===== config.mk =====
export PLATFORM = ihp-sg13g2
export DESIGN_NAME = fpu_issue_ctrl
export DESIGN_NICKNAME = d
export VERILOG_FILES = /design/src/rtl/fpu_issue_ctrl_pkg.sv /design/src/rtl/fpu_req_fifo.sv /design/src/rtl/fpu_issue_ctrl.sv
export SDC_FILE = /design/constraint.sdc
export NUM_CORES = 1
export LEC_CHECK = 0
export BUFFER_PORTS_ARGS = -buffer_cell sg13g2_buf_2
export CORE_MARGIN = 30
export CORE_UTILIZATION = 60
export CTS_CLUSTER_DIAMETER = 120
export DETAILED_ROUTE_END_ITERATION = 8
export PLACE_DENSITY = 0.84
export SETUP_SLACK_MARGIN = 0.15
export SLEW_MARGIN = 40
export SYNTH_ARGS = -nofsm -noshare
export SYNTH_HDL_FRONTEND = slang
export SYNTH_SLANG_ARGS = --single-unit

===== constraint.sdc =====
create_clock -name clk -period 2.1 [get_ports clk]
set_input_delay 0 -clock clk [delete_from_list [all_inputs] [get_ports clk]]
set_output_delay 0 -clock clk [all_outputs]
set_load 0.1 [all_outputs]

===== src/rtl/fpu_issue_ctrl_pkg.sv =====
// Shared types for the FPU issue stage: fpnew-style operation fields and the
// request payload that travels through the request FIFO.
package fpu_issue_ctrl_pkg;

  localparam int unsigned RND_W  = 3;
  localparam int unsigned OP_W   = 4;
  localparam int unsigned FMT_W  = 3;
  localparam int unsigned IFMT_W = 2;

  typedef enum logic [RND_W-1:0] {
    RNE = 3'd0, RTZ = 3'd1, RDN = 3'd2, RUP = 3'd3, RMM = 3'd4, ROD = 3'd5, DYN = 3'd7
  } roundmode_e;

  typedef enum logic [OP_W-1:0] {
    FMADD, FNMSUB, ADD, MUL, DIV, SQRT, SGNJ, MINMAX, CMP, CLASSIFY, F2F, F2I, I2F, CPKAB, CPKCD
  } operation_e;

  typedef enum logic [FMT_W-1:0] {
    FP32 = 3'd0, FP64 = 3'd1, FP16 = 3'd2, FP8 = 3'd3, FP16ALT = 3'd4
  } fp_format_e;

  typedef enum logic [IFMT_W-1:0] {INT8, INT16, INT32, INT64} int_format_e;

  // Operation fields of one request; operands are carried alongside.
  typedef struct packed {
    roundmode_e  rnd_mode;
    operation_e  op;
    logic        op_mod;
    fp_format_e  src_fmt;
    fp_format_e  dst_fmt;
    int_format_e int_fmt;
    logic        vectorial_op;
  } fpu_req_t;

  localparam int unsigned FPU_REQ_W = $bits(fpu_req_t);

endpackage


===== src/rtl/fpu_req_fifo.sv =====
// Synchronous FIFO with clear; pointers carry one extra wrap bit so full and
// empty are told apart without a separate count.
module fpu_req_fifo #(
  parameter int unsigned DataW = 8,
  parameter int unsigned Depth = 4
) (
  input  logic             clk,
  input  logic             rst,
  input  logic             clear,
  input  logic             push,
  input  logic             pop,
  input  logic [DataW-1:0] wdata,
  output logic [DataW-1:0] rdata,
  output logic             full,
  output logic             empty
);

  localparam int unsigned AddrW = $clog2(Depth);

  logic [AddrW:0]   wr_ptr_q, rd_ptr_q;
  logic [DataW-1:0] mem_q [Depth];

  assign empty = (wr_ptr_q == rd_ptr_q);
  assign full  = (wr_ptr_q[AddrW] != rd_ptr_q[AddrW]) &&
                 (wr_ptr_q[AddrW-1:0] == rd_ptr_q[AddrW-1:0]);
  assign rdata = mem_q[rd_ptr_q[AddrW-1:0]];

  always_ff @(posedge clk) begin
    if (!rst || clear) begin
      wr_ptr_q <= '0;
      rd_ptr_q <= '0;
    end else begin
      if (push && !full) wr_ptr_q <= wr_ptr_q + 1'b1;
      if (pop && !empty) rd_ptr_q <= rd_ptr_q + 1'b1;
    end
  end

  always_ff @(posedge clk) begin
    if (push && !full) mem_q[wr_ptr_q[AddrW-1:0]] <= wdata;
  end

endmodule


===== src/rtl/fpu_issue_ctrl.sv =====
// Issue stage in front of the FPU: buffers requests, tags them with a rolling
// tag, throttles on in-flight tags and retires them from the result handshake.
module fpu_issue_ctrl
  import fpu_issue_ctrl_pkg::*;
#(
  parameter int unsigned NUM_OPERANDS = 3,
  parameter int unsigned WIDTH        = 16,
  parameter int unsigned DEPTH        = 4,
  parameter int unsigned TAG_W        = 3,
  parameter int unsigned MAX_OUT      = 8,
  localparam int unsigned CNT_W       = $clog2(MAX_OUT + 1)
) (
  input  logic                          clk,
  input  logic                          rst,
  input  logic                          req_valid,
  output logic                          req_ready,
  input  logic [NUM_OPERANDS*WIDTH-1:0] req_operands,
  input  logic [RND_W-1:0]              req_rnd_mode,
  input  logic [OP_W-1:0]               req_op,
  input  logic                          req_op_mod,
  input  logic [FMT_W-1:0]              req_src_fmt,
  input  logic [FMT_W-1:0]              req_dst_fmt,
  input  logic [IFMT_W-1:0]             req_int_fmt,
  input  logic                          req_vectorial_op,
  output logic [NUM_OPERANDS*WIDTH-1:0] fpu_operands,
  output logic [RND_W-1:0]              fpu_rnd_mode,
  output logic [OP_W-1:0]               fpu_op,
  output logic                          fpu_op_mod,
  output logic [FMT_W-1:0]              fpu_src_fmt,
  output logic [FMT_W-1:0]              fpu_dst_fmt,
  output logic [IFMT_W-1:0]             fpu_int_fmt,
  output logic                          fpu_vectorial_op,
  output logic [TAG_W-1:0]              fpu_tag,
  output logic                          fpu_in_valid,
  input  logic                          fpu_in_ready,
  output logic                          fpu_flush,
  input  logic [TAG_W-1:0]              fpu_tag_o,
  input  logic                          fpu_out_valid,
  input  logic                          fpu_out_ready,
  input  logic                          flush,
  output logic                          busy,
  output logic [CNT_W-1:0]              outstanding,
  output logic                          tag_err
);

  localparam int unsigned OpsW     = NUM_OPERANDS * WIDTH;
  localparam int unsigned EntryW   = OpsW + FPU_REQ_W;
  localparam int unsigned NumTags  = 2 ** TAG_W;
  localparam logic [CNT_W-1:0] MaxOutCnt = CNT_W'(MAX_OUT);

  fpu_req_t          req_fields, head_fields;
  logic [OpsW-1:0]   head_operands;
  logic [EntryW-1:0] fifo_wdata, fifo_rdata;
  logic              fifo_full, fifo_empty;
  logic              push, issue, retire, retire_ignore, retire_hit, retire_miss, eligible;

  logic [TAG_W-1:0]   next_tag_q, next_tag_d;
  logic [NumTags-1:0] inflight_q, inflight_d;
  logic [CNT_W-1:0]   count_q, count_d;
  logic               fpu_flush_q, tag_err_q;

  always_comb begin
    req_fields.rnd_mode     = roundmode_e'(req_rnd_mode);
    req_fields.op           = operation_e'(req_op);
    req_fields.op_mod       = req_op_mod;
    req_fields.src_fmt      = fp_format_e'(req_src_fmt);
    req_fields.dst_fmt      = fp_format_e'(req_dst_fmt);
    req_fields.int_fmt      = int_format_e'(req_int_fmt);
    req_fields.vectorial_op = req_vectorial_op;
  end

  assign fifo_wdata                    = {req_operands, req_fields};
  assign {head_operands, head_fields}  = fifo_rdata;

  // req_ready ignores a same-cycle pop; a push during flush is dropped.
  assign req_ready = rst & ~fifo_full;
  assign push      = req_valid & req_ready & ~flush;

  assign eligible     = ~fifo_empty & (count_q < MaxOutCnt) & ~inflight_q[next_tag_q];
  assign fpu_in_valid = rst & ~flush & eligible;
  assign issue        = fpu_in_valid & fpu_in_ready;

  // Results still draining from a flushed FPU are dropped silently.
  assign retire        = fpu_out_valid & fpu_out_ready;
  assign retire_ignore = flush | fpu_flush_q;
  assign retire_hit    = retire & ~retire_ignore & inflight_q[fpu_tag_o];
  assign retire_miss   = retire & ~retire_ignore & ~inflight_q[fpu_tag_o];

  fpu_req_fifo #(
    .DataW(EntryW),
    .Depth(DEPTH)
  ) u_fifo (
    .clk  (clk),
    .rst  (rst),
    .clear(flush),
    .push (push),
    .pop  (issue),
    .wdata(fifo_wdata),
    .rdata(fifo_rdata),
    .full (fifo_full),
    .empty(fifo_empty)
  );

  always_comb begin
    next_tag_d = next_tag_q;
    inflight_d = inflight_q;
    count_d    = count_q;
    if (issue) begin
      inflight_d[next_tag_q] = 1'b1;
      next_tag_d             = next_tag_q + TAG_W'(1);
    end
    if (retire_hit) inflight_d[fpu_tag_o] = 1'b0;
    if (issue && !retire_hit) begin
      count_d = count_q + CNT_W'(1);
    end else if (!issue && retire_hit) begin
      count_d = count_q - CNT_W'(1);
    end
    if (flush) begin
      inflight_d = '0;
      count_d    = '0;
    end
  end

  always_ff @(posedge clk) begin
    if (!rst) begin
      next_tag_q  <= '0;
      inflight_q  <= '0;
      count_q     <= '0;
      fpu_flush_q <= 1'b0;
      tag_err_q   <= 1'b0;
    end else begin
      next_tag_q  <= next_tag_d;
      inflight_q  <= inflight_d;
      count_q     <= count_d;
      fpu_flush_q <= flush;
      tag_err_q   <= retire_miss;
    end
  end

  always_comb begin
    fpu_operands     = '0;
    fpu_rnd_mode     = '0;
    fpu_op           = '0;
    fpu_op_mod       = 1'b0;
    fpu_src_fmt      = '0;
    fpu_dst_fmt      = '0;
    fpu_int_fmt      = '0;
    fpu_vectorial_op = 1'b0;
    if (fpu_in_valid) begin
      fpu_operands     = head_operands;
      fpu_rnd_mode     = head_fields.rnd_mode;
      fpu_op           = head_fields.op;
      fpu_op_mod       = head_fields.op_mod;
      fpu_src_fmt      = head_fields.src_fmt;
      fpu_dst_fmt      = head_fields.dst_fmt;
      fpu_int_fmt      = head_fields.int_fmt;
      fpu_vectorial_op = head_fields.vectorial_op;
    end
  end

  assign fpu_tag     = next_tag_q;
  assign fpu_flush   = fpu_flush_q;
  assign tag_err     = tag_err_q;
  assign outstanding = count_q;
  assign busy        = ~fifo_empty | (count_q != '0);

endmodule


# Yosys cells after proc, flatten, opt, wreduce, memory -nomap -nowiden
# Memories as Yosys holds them, arrays and structs flattened. A register that Yosys moved wholly into a read port is not among the register bits.
# Cells that the tools add are included.
# word_totals
wordCells	85
output_inout_bits	77
in_bits	75
n_memories	1
reg_bits	23
mem_bits_rw	260
# classes
bitwise	24
n_mux	24
addsub	5
reduce_logical	16
eq_ne	3
order_cmp	5
# memory_table
name	words	width	rd	rd_clocked_by_memory_dff	write_ports	line_no	text
u_fifo.mem_q	4	65	1	1	1	fpu_req_fifo.sv:21	logic [DataW-1:0] mem_q [Depth];
# op_table
cell	count
48-bit 2-to-1 mux	1
8-bit 2-to-1 mux	2
1-bit AND	12
4-bit 2-to-1 mux	3
3-bit by 1-bit adder with 3-bit output, second input constant	3
3-bit 2-to-1 mux	3
8-bit AND	1
3-bit by 4-bit < comparator with 1-bit output, second input constant	2
1-bit 2-to-1 mux	8
8-bit inverter	1
8-bit OR	1
1-bit logical AND	7
1-bit inverter	7
1-bit binary-select mux with 3-bit select	2
1-bit demux with 3-bit select	2
3-bit by 1-bit greater-or-equal comparator with 1-bit output, second input constant	2
2-bit 2-to-1 mux	3
1-bit zero test	5
4-bit by 1-bit adder with 4-bit output, second input constant	1
4-bit < comparator, second input constant	1
4-bit nonzero test	1
4-bit by 1-bit subtractor with 4-bit output, second input constant	1
3-bit equality test	1
2-bit equality test	1
5 further kinds	6

# Longest topological paths before layout
# Gate-level depths: netlist (run 1).
# logic_depth
ltp_word	10
mapped_depth	10
ltp_nobuf	6

# By module
# A second synthesis (run 1) with hierarchy kept.
# hier_totals
cells_unflattened	872
hier_area_um2	24102.5
# by_module_without_submodules
module	area_each_um2	cells_per_inst	n_inst	seq_area_each_um2
fpu_req_fifo	21495.2	678	1	13129.0
fpu_issue_ctrl	2607.3	194	1	832.8

# Worst setup path after synthesis (run 1)
# No wires, ideal clock.
# synth_timing
path_kind	register to output
startpoint	reg next_tag_q[0], in the netlist fpu_tag[0]
endpoint	out fpu_operands[38]
required_ps	2100
path_stages_with_launch	9
slack_ps	200
t_arrival_ps	1900
path_buffers	3
cell_sequence	dfrbpq_1 -> mux2_1 -> and2_1 -> nor4_1 -> buf_2 -> and3_1 -> buf_2 -> buf_2 -> and2_1
# synth_between
elab_chain_cells	6
# synth_lines
item	line_no	text
start: declaration	fpu_issue_ctrl.sv:57	logic [TAG_W-1:0] next_tag_q, next_tag_d;
start signal: assignment	fpu_issue_ctrl.sv:132	next_tag_q <= next_tag_d;
1-bit binary-select mux with 3-bit select	fpu_issue_ctrl.sv:79	assign eligible = ~fifo_empty & (count_q < MaxOutCnt) & ~inflight_q[next_tag_q];
1-bit 2-to-1 mux (not written as such)	fpu_issue_ctrl.sv:79	
1-bit inverter	fpu_issue_ctrl.sv:79	
1-bit AND	fpu_issue_ctrl.sv:79	
1-bit AND	fpu_issue_ctrl.sv:80	assign fpu_in_valid = rst & ~flush & eligible;
net fpu_in_valid	fpu_issue_ctrl.sv:34	output logic fpu_in_valid,
48-bit 2-to-1 mux	fpu_issue_ctrl.sv:149	if (fpu_in_valid) begin
end: declaration	fpu_issue_ctrl.sv:25	output logic [NUM_OPERANDS*WIDTH-1:0] fpu_operands,
# The timed path passes the listed nets, and every way through them passes these cells. The select of a mux whose other input is x is not followed.

# Worst setup path in the final report (run 1)
# layout_timing
startpoint	reg u_fifo.wr_ptr_q[0]
endpoint	out fpu_operands[38]
# layout_between
elab_chain_cells	6
# layout_lines
item	line_no	text
start: declaration	fpu_req_fifo.sv:20	logic [AddrW:0] wr_ptr_q, rd_ptr_q;
start signal: assignment	fpu_req_fifo.sv:33	if (push && !full) wr_ptr_q <= wr_ptr_q + 1'b1;
3-bit equality test	fpu_req_fifo.sv:23	assign empty = (wr_ptr_q == rd_ptr_q);
1-bit inverter	fpu_issue_ctrl.sv:79	
1-bit AND (2 in a row)	fpu_issue_ctrl.sv:79	
1-bit AND	fpu_issue_ctrl.sv:80	
48-bit 2-to-1 mux	fpu_issue_ctrl.sv:149	
# No other way between the ends.

==> results of run 1 <==
-- repair_timing --
item	4_1_cts	5_1_grt
setup buffers	0	1
hold buffers	74	0
gates resized for setup	2	6
pin swaps	0	2
setup endpoints to repair	35	42
cloned	0	0
hold endpoints to repair	273	0
-- kinds of logic after synthesis --
| family | count (synthesis) | synth area share |
|---|---|---|
| compound gates | 15 | 0.00806 |
| xor+xnor | 13 | 0.00783 |
| buf+inv | 80 | 0.0420 |
| flops | 285 | 0.580 |
| mux | 336 | 0.308 |
| other cells | 1 | 0.000301 |
| simple gates | 140 | 0.0541 |
-- how the worst max path moves through the flow --
stage / from / end / cells after the start
floorplan: fpu_tag[0]$_SDFFE_PN0P_ / fpu_operands[38] / 8
CTS: fpu_tag[0]$_SDFFE_PN0P_ / fpu_operands[5] / 8
detailed placement: fpu_tag[0]$_SDFFE_PN0P_ / inflight_q[3]$_SDFF_PP0_ / 8
finish: u_fifo.wr_ptr_q[0]$_SDFFE_PP0P_ / fpu_operands[38] / 8
global placement: fpu_tag[0]$_SDFFE_PN0P_ / inflight_q[3]$_SDFF_PP0_ / 8
global route: u_fifo.rd_ptr_q[1]$_SDFFE_PP0P_ / fpu_operands[16] / 9
-- layout by cell type, fill, tap and decap left out, types with 3 or more instances in the layout --
cell type,Yosys,layout
a221oi_1,9,9
mux2_1,265,265
nor3_1,6,6
buf_8,9,14
nand3_1,19,19
mux4_1,66,66
buf_16,5,88
and2_1,74,74
mux2_2,5,5
buf_1,21,59
nor2b_1,5,5
nand3b_1,3,3
dlygate4sd3_1,0,74
xnor2_1,7,7
tiehi,1,285
xor2_1,6,6
nand2_1,5,5
dfrbpq_1,285,283
inv_1,13,13
nor2_1,11,11
buf_2,21,123
nand4_1,3,3
-- cell type report --
type / count / area share
Inverter: 13 / 0.00219
Sequential cell: 285 / 0.432
Multi-Input combinational cell: 504 / 0.282
Tie cell: 285 / 0.0640
Clock buffer: 50 / 0.0634
Timing Repair Buffer: 310 / 0.156
-- sequential cells by signal (all words and copies together), names as in the netlist, named ones only --
signal           flops
outstanding          4
fpu_flush            1
u_fifo.wr_ptr_q      3
fpu_tag              3
u_fifo.mem_q       260
inflight_q           8
u_fifo.rd_ptr_q      3
tag_err              1
-- power breakdown --
part	internal, mW	switching (mW)	total (mW)
Clock	3.11	1.58	4.69
Sequential	8.09	0.212	8.30
Combinational	0.676	0.431	1.11
Total	11.9	2.22	14.1
-- cells in the mapped netlist (2+ instances only) --
master	n	area, um^2
buf_16	5	227
xnor2_1	7	102
and3_1	3	38.1
mux2_1	265	4810
nor2b_1	5	45.4
mux2_2	5	99.8
a21o_1	2	25.4
nor2_2	2	21.8
nand3_1	19	172
nand2_1	5	36.3
buf_2	21	191
nor3_1	6	54.4
o21ai_1	2	18.1
buf_4	11	160
a221oi_1	9	131
buf_8	9	212
inv_1	13	70.8
xor2_1	6	87.1
nor4_1	2	21.8
dfrbpq_1	285	14000
nand4_1	3	32.7
and2_1	74	671
buf_1	21	152
mux4_1	66	2510
nand3b_1	3	38.1
nor2_1	11	79.8
-- worst max-delay path: cells and delay by family, from the launching register on --
family | cells | cell delay (ns)
xor+xnor | 1 | 0.15
buf+inv | 3 | 0.41
flops | 1 | 0.24
simple gates | 4 | 0.67
-- per-stage QoR --
step	setup WS [ns]	area, um^2	hold WS, ns	utilization
CTS	0.165	32300	0.000414	0.823
detailed placement	0.344	29000	0.187	0.740
finish	0.331	32300	0.0234	0.824
global placement	0.432	29000	0.183	0.740
floorplan	0.200	26200	0.0913	-
global route	0.163	32300	0.00526	0.824
-- per-layer routing --
layer / global-route usage / vias up / wire length [um]
Metal5: 0 / - / 0
Metal1: - / 4336 / -
Metal4: 0 / 0 / 774
Metal2: 0.240 / 3885 / 27300
Metal3: 0.129 / 129 / 18900
==> impl_metrics.toml, run 1 <==
[run_status]
status = "finished clean"

[place]
place_hpwl_um = 33500
port_buffers = 151
gp_congestion = 0.528
placed_cells = 1322

[synth]
syn_area_um2 = 24100
synth-main-ff-cell = "dfrbpq_1"
syn_inst = 870
ys_ff_latch = 285
ys_warn_count = 1
synth.distinct_cells = 36
syn_area_per_cell_um2 = 27.7
synth-seq-area-share = 0.580

[critical_path]
crit_path_frequent_cell = "buf_2"
r2r_cells = 7
slowest_delay_ns = 0.27
arrival_ns = 1.77
start_kind = "flop"
slowest_stage = "and3_2"
worstPathRequired_ns = 2.10
r2r-start = "u_fifo.rd_ptr_q[1]$_SDFFE_PP0P_"
end_kind = "output pin"
crit_fanout = 8
crit_type = "reg2out"
crit_chain = "xor2_1, nor3_1, nor4_2, and3_2, buf_2, buf_2, and2_1, buf_16"
r2r_slack_ns = 0.34
r2r-end = "u_fifo.mem_q[1][1]$_DFFE_PP_"

[power_and_ir_drop]
ir_drop_v = 0.00998
p_total_mw = 14.1
p_per_area_nw_per_um2 = 436
leakage_nw = 760

[min_path]
min-delay-start = "fpu_tag_o[2]"
hp-class = "in2reg"
hold_depth = 3
min_to = "inflight_q[2]$_SDFF_PP0_"

[cts]
cts_tree = "built"
clock_sinks = 285
clk-insertion-delay-late_ns = 0.31
clock_path_buffers = 3
cts_max_level = 3
clk_pin_slew_ns = 0.02
clock-root-buffer = "buf_8"
numCtsBuffers = 45

[sta]
slew_violations = 0
drv_fanout = 0
clock.fmax_mhz = 565
maxSlewHeadroom = 0.830
hold_viol = 0
worst_slew_pin_slew_ns = 0.427
timing.final.crit_share = 0.842
setup_viol = 0
finalSetupTns_ns = 0
skew_ns = 0.00708
fin_crit_ns = 1.77
rsz0062_at_grt = "false"

[drt]
vias = 8350
firstDrtPassIters = 4
via_per_inst = 5.77
wl_per_cell_um = 32.4
drt_iter0_drc = 401
post-route-drc-count = 0
drtAntennaViolNets = 0
drt_wl_total_um = 46900

[cells_and_area]
fillers = 1211
layout.cells.non_filler = 1447
area_growth_pct = 34.2
layout-drive-gt1-share = 0.167
seqCellArea_um2 = 14000
nets = 1519
multiInputGateArea_um2 = 9120
antenna_cells = 0

[floorplan]
dieHeight_um = 260
core-area_um2 = 39200
num_io_pins = 152
die_width_um = 260
dieArea_um2 = 67800
initial_core_util = 0.614
rows = 52
taps = 0

[grt]
grt_max_degree = 9
grt_pass1_wl_um = 70900
antenna_found_initial = 0
overflow = 0
grt_use_total = 0.0893
grt_pass1_vias = 9162

[run]
cap_violations = 0
Note: power is estimated with default switching activity, not from simulation.
==> run 2: changes to the inputs <==
Settings changed: ABC_AREA from default to 1, CORE_UTILIZATION 60 to 59, PLACE_DENSITY 0.84 to 0.83.
Clock period 2.1 ns to 1.7 ns, I/O delays scaled along.
==> run 2 against run 1 <==
The run now ends with negative setup slack unresolved. Sequential share of layout area shrank 3.9 points. Via count is 60% higher. Final area rose by 10%. Die area rose by 5.1%. Sequential power is 18% higher. Routed wire length rose by 33%. Cell count rose by 54%. Non-clock buffer count up 127. Hold slack improved by 0.013 ns. Synthesized cell count rose by 80%. Power up 18%. Largest cell class unchanged.
==> impl_metrics.toml, run 2 <==
[run_status]
status = "finished, violations left"
violations = "negative setup slack"

[critical_path]
crit_type = "reg2reg"
critPathLaunch = "fpu_tag[0]$_SDFFE_PN0P_"
r2r-end = "outstanding[3]$_SDFFE_PP0P_"
worstPathRequired_ns = 1.88
crit_fanout = 6
end_kind = "flop"
r2r_slack_ns = -0.004
r2r-start = "fpu_tag[0]$_SDFFE_PN0P_"
arrival_ns = 1.89
r2r_cells = 17
crit_path_end = "outstanding[3]$_SDFFE_PP0P_"
start_kind = "flop"

[sta]
worst_slew_pin_slew_ns = 0.236
hold_viol = 0
worst_slack_ns = -0.00380
skew_ns = 0.00531
maxSlewHeadroom = 0.906
clock.fmax_mhz = 587
setup_viol = 1
timing.final.crit_share = 1.00
fin_crit_ns = 1.70
drv_fanout = 0
rsz0062_at_grt = "true"
slew_violations = 0

[grt]
grt_use_total = 0.105
grt_max_degree = 9
grt_pass1_vias = 12800
grt_pass1_wl_um = 89800
antenna_found_initial = 0
overflow = 0

[synth]
syn_area_per_cell_um2 = 16.1
ys_warn_count = 1
synthXorXnorAreaFrac = 0.00287
synthMuxAreaShare = 0.0467
synthTopCellsByCount = "290 x nand2_1, 285 x dfrbpq_1, 272 x o21ai_1"
synth_compound_area_frac = 0.156
yosys-top-cells-area = "dfrbpq_1 55%, o21ai_1 9.8%, nand2_1 8.3%, mux2_1 4.7%, inv_1 3.3%"
synth-main-ff-cell = "dfrbpq_1"
syn_inst = 1567
synth_top_area_frac = 0.552
ys_ff_latch = 285
yosysTopAreaCell = "dfrbpq_1"
synth.distinct_cells = 29
syn_area_um2 = 25300
yosysMostFrequentCell = "nand2_1"
synth-seq-area-share = 0.552
synth-simple-area-share = 0.161
synth_comb_area_leader = "simple AND/OR/NAND/NOR gates"

[cts]
clock-root-buffer = "buf_8"
cts_tree = "built"
clock_path_buffers = 3
clk-insertion-delay-late_ns = 0.31
cts_max_level = 3
clk_pin_slew_ns = 0.03
clock_sinks = 285
numCtsBuffers = 45

[floorplan]
num_io_pins = 152
dieArea_um2 = 71300
die_width_um = 267
taps = 0
rows = 54
dieHeight_um = 267
core-area_um2 = 42100
initial_core_util = 0.600

[place]
gp_congestion = 0.530
place_hpwl_um = 40400
placed_cells = 2067
dp_slack_ns = 0.181
port_buffers = 151

[drt]
drt_iter0_drc = 1004
drtAntennaViolNets = 0
firstDrtPassIters = 5
via_per_inst = 6.02
vias = 13400
wl_per_cell_um = 27.9
post-route-drc-count = 0
drt_wl_total_um = 62200

[cells_and_area]
layout-drive-gt1-share = 0.179
layout.cells.non_filler = 2225
mostFrequentLayoutCells = "285 x tiehi, 281 x nand2_1, 280 x dfrbpq_1"
final_common_cell = "tiehi"
largest_reg_flops = 260
nets = 2297
area_growth_pct = 40.8
antenna_cells = 0

[power_and_ir_drop]
ir_drop_v = 0.00693
p_per_area_nw_per_um2 = 469
leakage_nw = 790

[run]
cap_violations = 0

[min_path]
hp-class = "in2reg"
-- run 2: kinds of logic after synthesis --
kind of cell    count (synthesis)
other cells                     1
buf+inv                       272
compound gates                420
xor+xnor                        5
flops                         285
simple gates                  519
mux                            65
-- run 2: power by group --
| group | total [mW] | switching (mW) | internal, mW |
|---|---|---|---|
| sequential | 9.77 | 0.151 | 9.62 |
| clock | 5.83 | 1.99 | 3.84 |
| combinational | 1.10 | 0.623 | 0.472 |
-- run 2: worst min-delay path by stage --
stage          cells after the start  slack, ns                       end    startpoint
2_1_floorplan                      2       0.08      fpu_flush$_SDFF_PN0_           rst
3_3_place_gp                       3       0.21      fpu_flush$_SDFF_PN0_         flush
3_5_place_dp                       3       0.21      fpu_flush$_SDFF_PN0_         flush
4_1_cts                            5     0.0009   fpu_tag[0]$_SDFFE_PN0P_  fpu_in_ready
5_1_grt                            5       0.02  inflight_q[0]$_SDFF_PP0_  fpu_tag_o[1]
6_report                           5       0.04  inflight_q[0]$_SDFF_PP0_  fpu_tag_o[1]
-- run 2: timing repair --
action                                 in CTS  in global routing
endpoints found under the hold margin     269                  0
pin swaps                                  39                 31
setup buffers                              21                 15
hold buffers                               72                  0
gates resized for setup                    36                 68
setup endpoints to repair                  70                248
-- run 2: worst max-delay path, stage by stage, from the launching register on --
cell and delay (ns):
dfrbpq_2 0.24, buf_8 0.10, nand2_2 0.06, buf_1 0.08, buf_1 0.07, nand3_1 0.05, nand2_1 0.10, nor2_2 0.07
nand3_1 0.16, nor2_2 0.18, inv_2 0.05, nor2_2 0.09, inv_1 0.06, nor2b_1 0.08, nor2b_2 0.06, nand2_2 0.05
nand2_2 0.04, nor2b_2 0.04
-- run 2: final cells by class --
class	count	area [um^2]
sequential	285	14000
multi-input combinational	1009	9560
timing repair buffer	437	7030
fill	1293	6550
tie	285	2070
clock buffer	50	2050
inverter	159	909
-- run 2: metrics by stage --
stage	setup TNS (ns)	power (mW)	util	hold WS [ns]	area, um^2
after floorplan	-0.887	10.4	-	0.0794	27700
after global placement	0	10.7	0.747	0.206	31500
after detailed placement	0	10.7	0.747	0.212	31500
after CTS	0	16.6	0.832	0.000928	35000
after global routing	-0.234	17.1	0.845	0.0176	35600
final	-0.00380	16.7	0.845	0.0362	35600
-- run 2: per-layer routing --
| metal | track usage | wire [um] | share of wire |
|---|---|---|---|
| Metal5 | 0 | 35 | 0.00056 |
| Metal4 | 0.00604 | 5250 | 0.084 |
| Metal3 | 0.147 | 23800 | 0.38 |
| Metal2 | 0.280 | 33100 | 0.53 |
==> run 3: changes to the inputs <==
Settings changed: CORE_ASPECT_RATIO from default to 0.7.
==> run 3 against run 2 <==
The run now ends clean. Largest power group unchanged. First-iteration DRC count down 23%. Hold slack worse by 0.00057 ns. Setup slack better by 0.19 ns. Cell count up 0.27%. Largest cell class unchanged. Critical endpoint is now fpu_operands[47].
==> impl_metrics.toml, run 3 (synthesized netlist as in run 2, its figures left out) <==
[run_status]
status = "finished clean"

[drt]
post-route-drc-count = 0
wl_per_cell_um = 26.6
dr_wl_metal3_um = 24300
drtAntennaViolNets = 0
metal2_length_um = 32000
drt_iter0_drc = 775
firstDrtPassIters = 5
dr_wl_metal4_um = 3070
vias = 12800
via_per_inst = 5.75
drt_wl_total_um = 59400

[floorplan]
initial_core_util = 0.602
die_width_um = 307
core-area_um2 = 42000
dieHeight_um = 233
rows = 45
num_io_pins = 152
taps = 0
dieArea_um2 = 71700

[grt]
grt_pass1_vias = 12800
grt_use_total = 0.104
overflow = 0
grt_pass1_wl_um = 89200
antenna_found_initial = 0
grt_max_degree = 9

[cts]
clock-root-buffer = "buf_8"
clock_sinks = 285
cts_max_level = 3
clk-insertion-delay-late_ns = 0.31
numCtsBuffers = 45
cts_tree = "built"
clk_pin_slew_ns = 0.03
clock_path_buffers = 3

[critical_path]
crit_fanout = 7
r2r_slack_ns = 0.20
worstPathRequired_ns = 1.70
r2r_cells = 10
arrival_ns = 1.52
r2r-end = "u_fifo.mem_q[3][16]$_DFFE_PP_"
end_kind = "output pin"
critPathLaunch = "fpu_tag[0]$_SDFFE_PN0P_"
start_kind = "flop"
crit_type = "reg2out"
r2r-start = "u_fifo.wr_ptr_q[1]$_SDFFE_PP0P_"
crit_path_end = "fpu_operands[47]"

[cells_and_area]
largest_reg_flops = 260
antenna_cells = 0
area_growth_pct = 40.4
nets = 2303
layout-drive-gt1-share = 0.177
fin_util = 0.846
mostFrequentLayoutCells = "285 x tiehi, 283 x nand2_1, 281 x dfrbpq_1"
final_common_cell = "tiehi"

[sta]
timing.final.crit_share = 0.893
setup_viol = 0
hold_ws_ns = 0.0356
clock.fmax_mhz = 659
maxSlewHeadroom = 0.907
fin_crit_ns = 1.52
skew_ns = 0.0111
worst_slew_pin_slew_ns = 0.233
slew_violations = 0
drv_fanout = 0
rsz0062_at_grt = "true"
hold_viol = 0
finalSetupTns_ns = 0
worst_slack_ns = 0.182

[run]
cap_violations = 0

[min_path]
hp-class = "in2reg"

[power_and_ir_drop]
leakage_nw = 772
p_total_mw = 16.7
ir_drop_v = 0.0172
p_per_area_nw_per_um2 = 471

[place]
gp_congestion = 0.542
place_hpwl_um = 41500
port_buffers = 151
dp_slack_ns = 0.172
run 3: changes by cell type in the layout (fill, tap and decap cells not counted), sizes merged:
| cell | previous run | this run |
|---|---|---|
| buf | 415 | 422 |
| dlygate4sd3 | 72 | 71 |
run 3: worst min-delay path by stage:
| stage | end | startpoint | cells past startpoint | slack [ns] |
|---|---|---|---|---|
| after global placement | fpu_flush$_SDFF_PN0_ | flush | 3 | 0.20 |
| final | u_fifo.rd_ptr_q[0]$_SDFFE_PP0P_ | fpu_in_ready | 5 | 0.04 |
| after floorplan | fpu_flush$_SDFF_PN0_ | rst | 2 | 0.08 |
| after global routing | inflight_q[0]$_SDFF_PP0_ | fpu_tag_o[1] | 5 | 0.02 |
| after CTS | inflight_q[0]$_SDFF_PP0_ | fpu_tag_o[1] | 5 | 0.004 |
| after detailed placement | fpu_flush$_SDFF_PN0_ | rst | 3 | 0.21 |
run 3: where the power goes:
| group | switching [mW] | internal, mW | total [mW] |
|---|---|---|---|
| Sequential | 0.153 | 9.62 | 9.78 |
| Clock | 2.00 | 3.84 | 5.84 |
| Combinational | 0.631 | 0.467 | 1.10 |
run 3: layout make-up:
cell class,instances,area (um^2)
repair buffers,443,6950
tie cells,285,2070
multi-input cells,1009,9550
flip-flops and latches,285,14000
fillers,1326,6470
clock buffers,50,2050
inverters,159,907
run 3: what timing repair did:
action	in CTS	in global routing
hold buffers	71	0
endpoints found under the hold margin	268	0
setup buffers	7	20
resized for setup	25	61
pin swaps	18	31
endpoints found under the setup margin	62	226
run 3: critical path: stages, from the launching register on:
cell      delay (ns)
dfrbpq_2        0.24
buf_8           0.10
nand3_1         0.05
nand2_1         0.07
nand2_2         0.04
nand2_2         0.06
nor2_2          0.14
inv_8           0.09
buf_16          0.10
buf_2           0.10
nor2_2          0.10
buf_16          0.11
run 3: per-stage QoR:
step                instances  instance area, um^2
floorplan                1851                27700
global placement         2083                31600
detailed placement       2083                31600
CTS                      2211                35000
global route             2231                35500
finish                   2231                35500
run 3: layer usage:
layer | global-route usage | up-vias | part of all wire
Metal1 | - | 6382 | -
Metal2 | 0.268 | 5956 | 0.54
Metal3 | 0.157 | 486 | 0.41
Metal4 | 0.00332 | 2 | 0.052
Metal5 | 0 | - | 0.000017
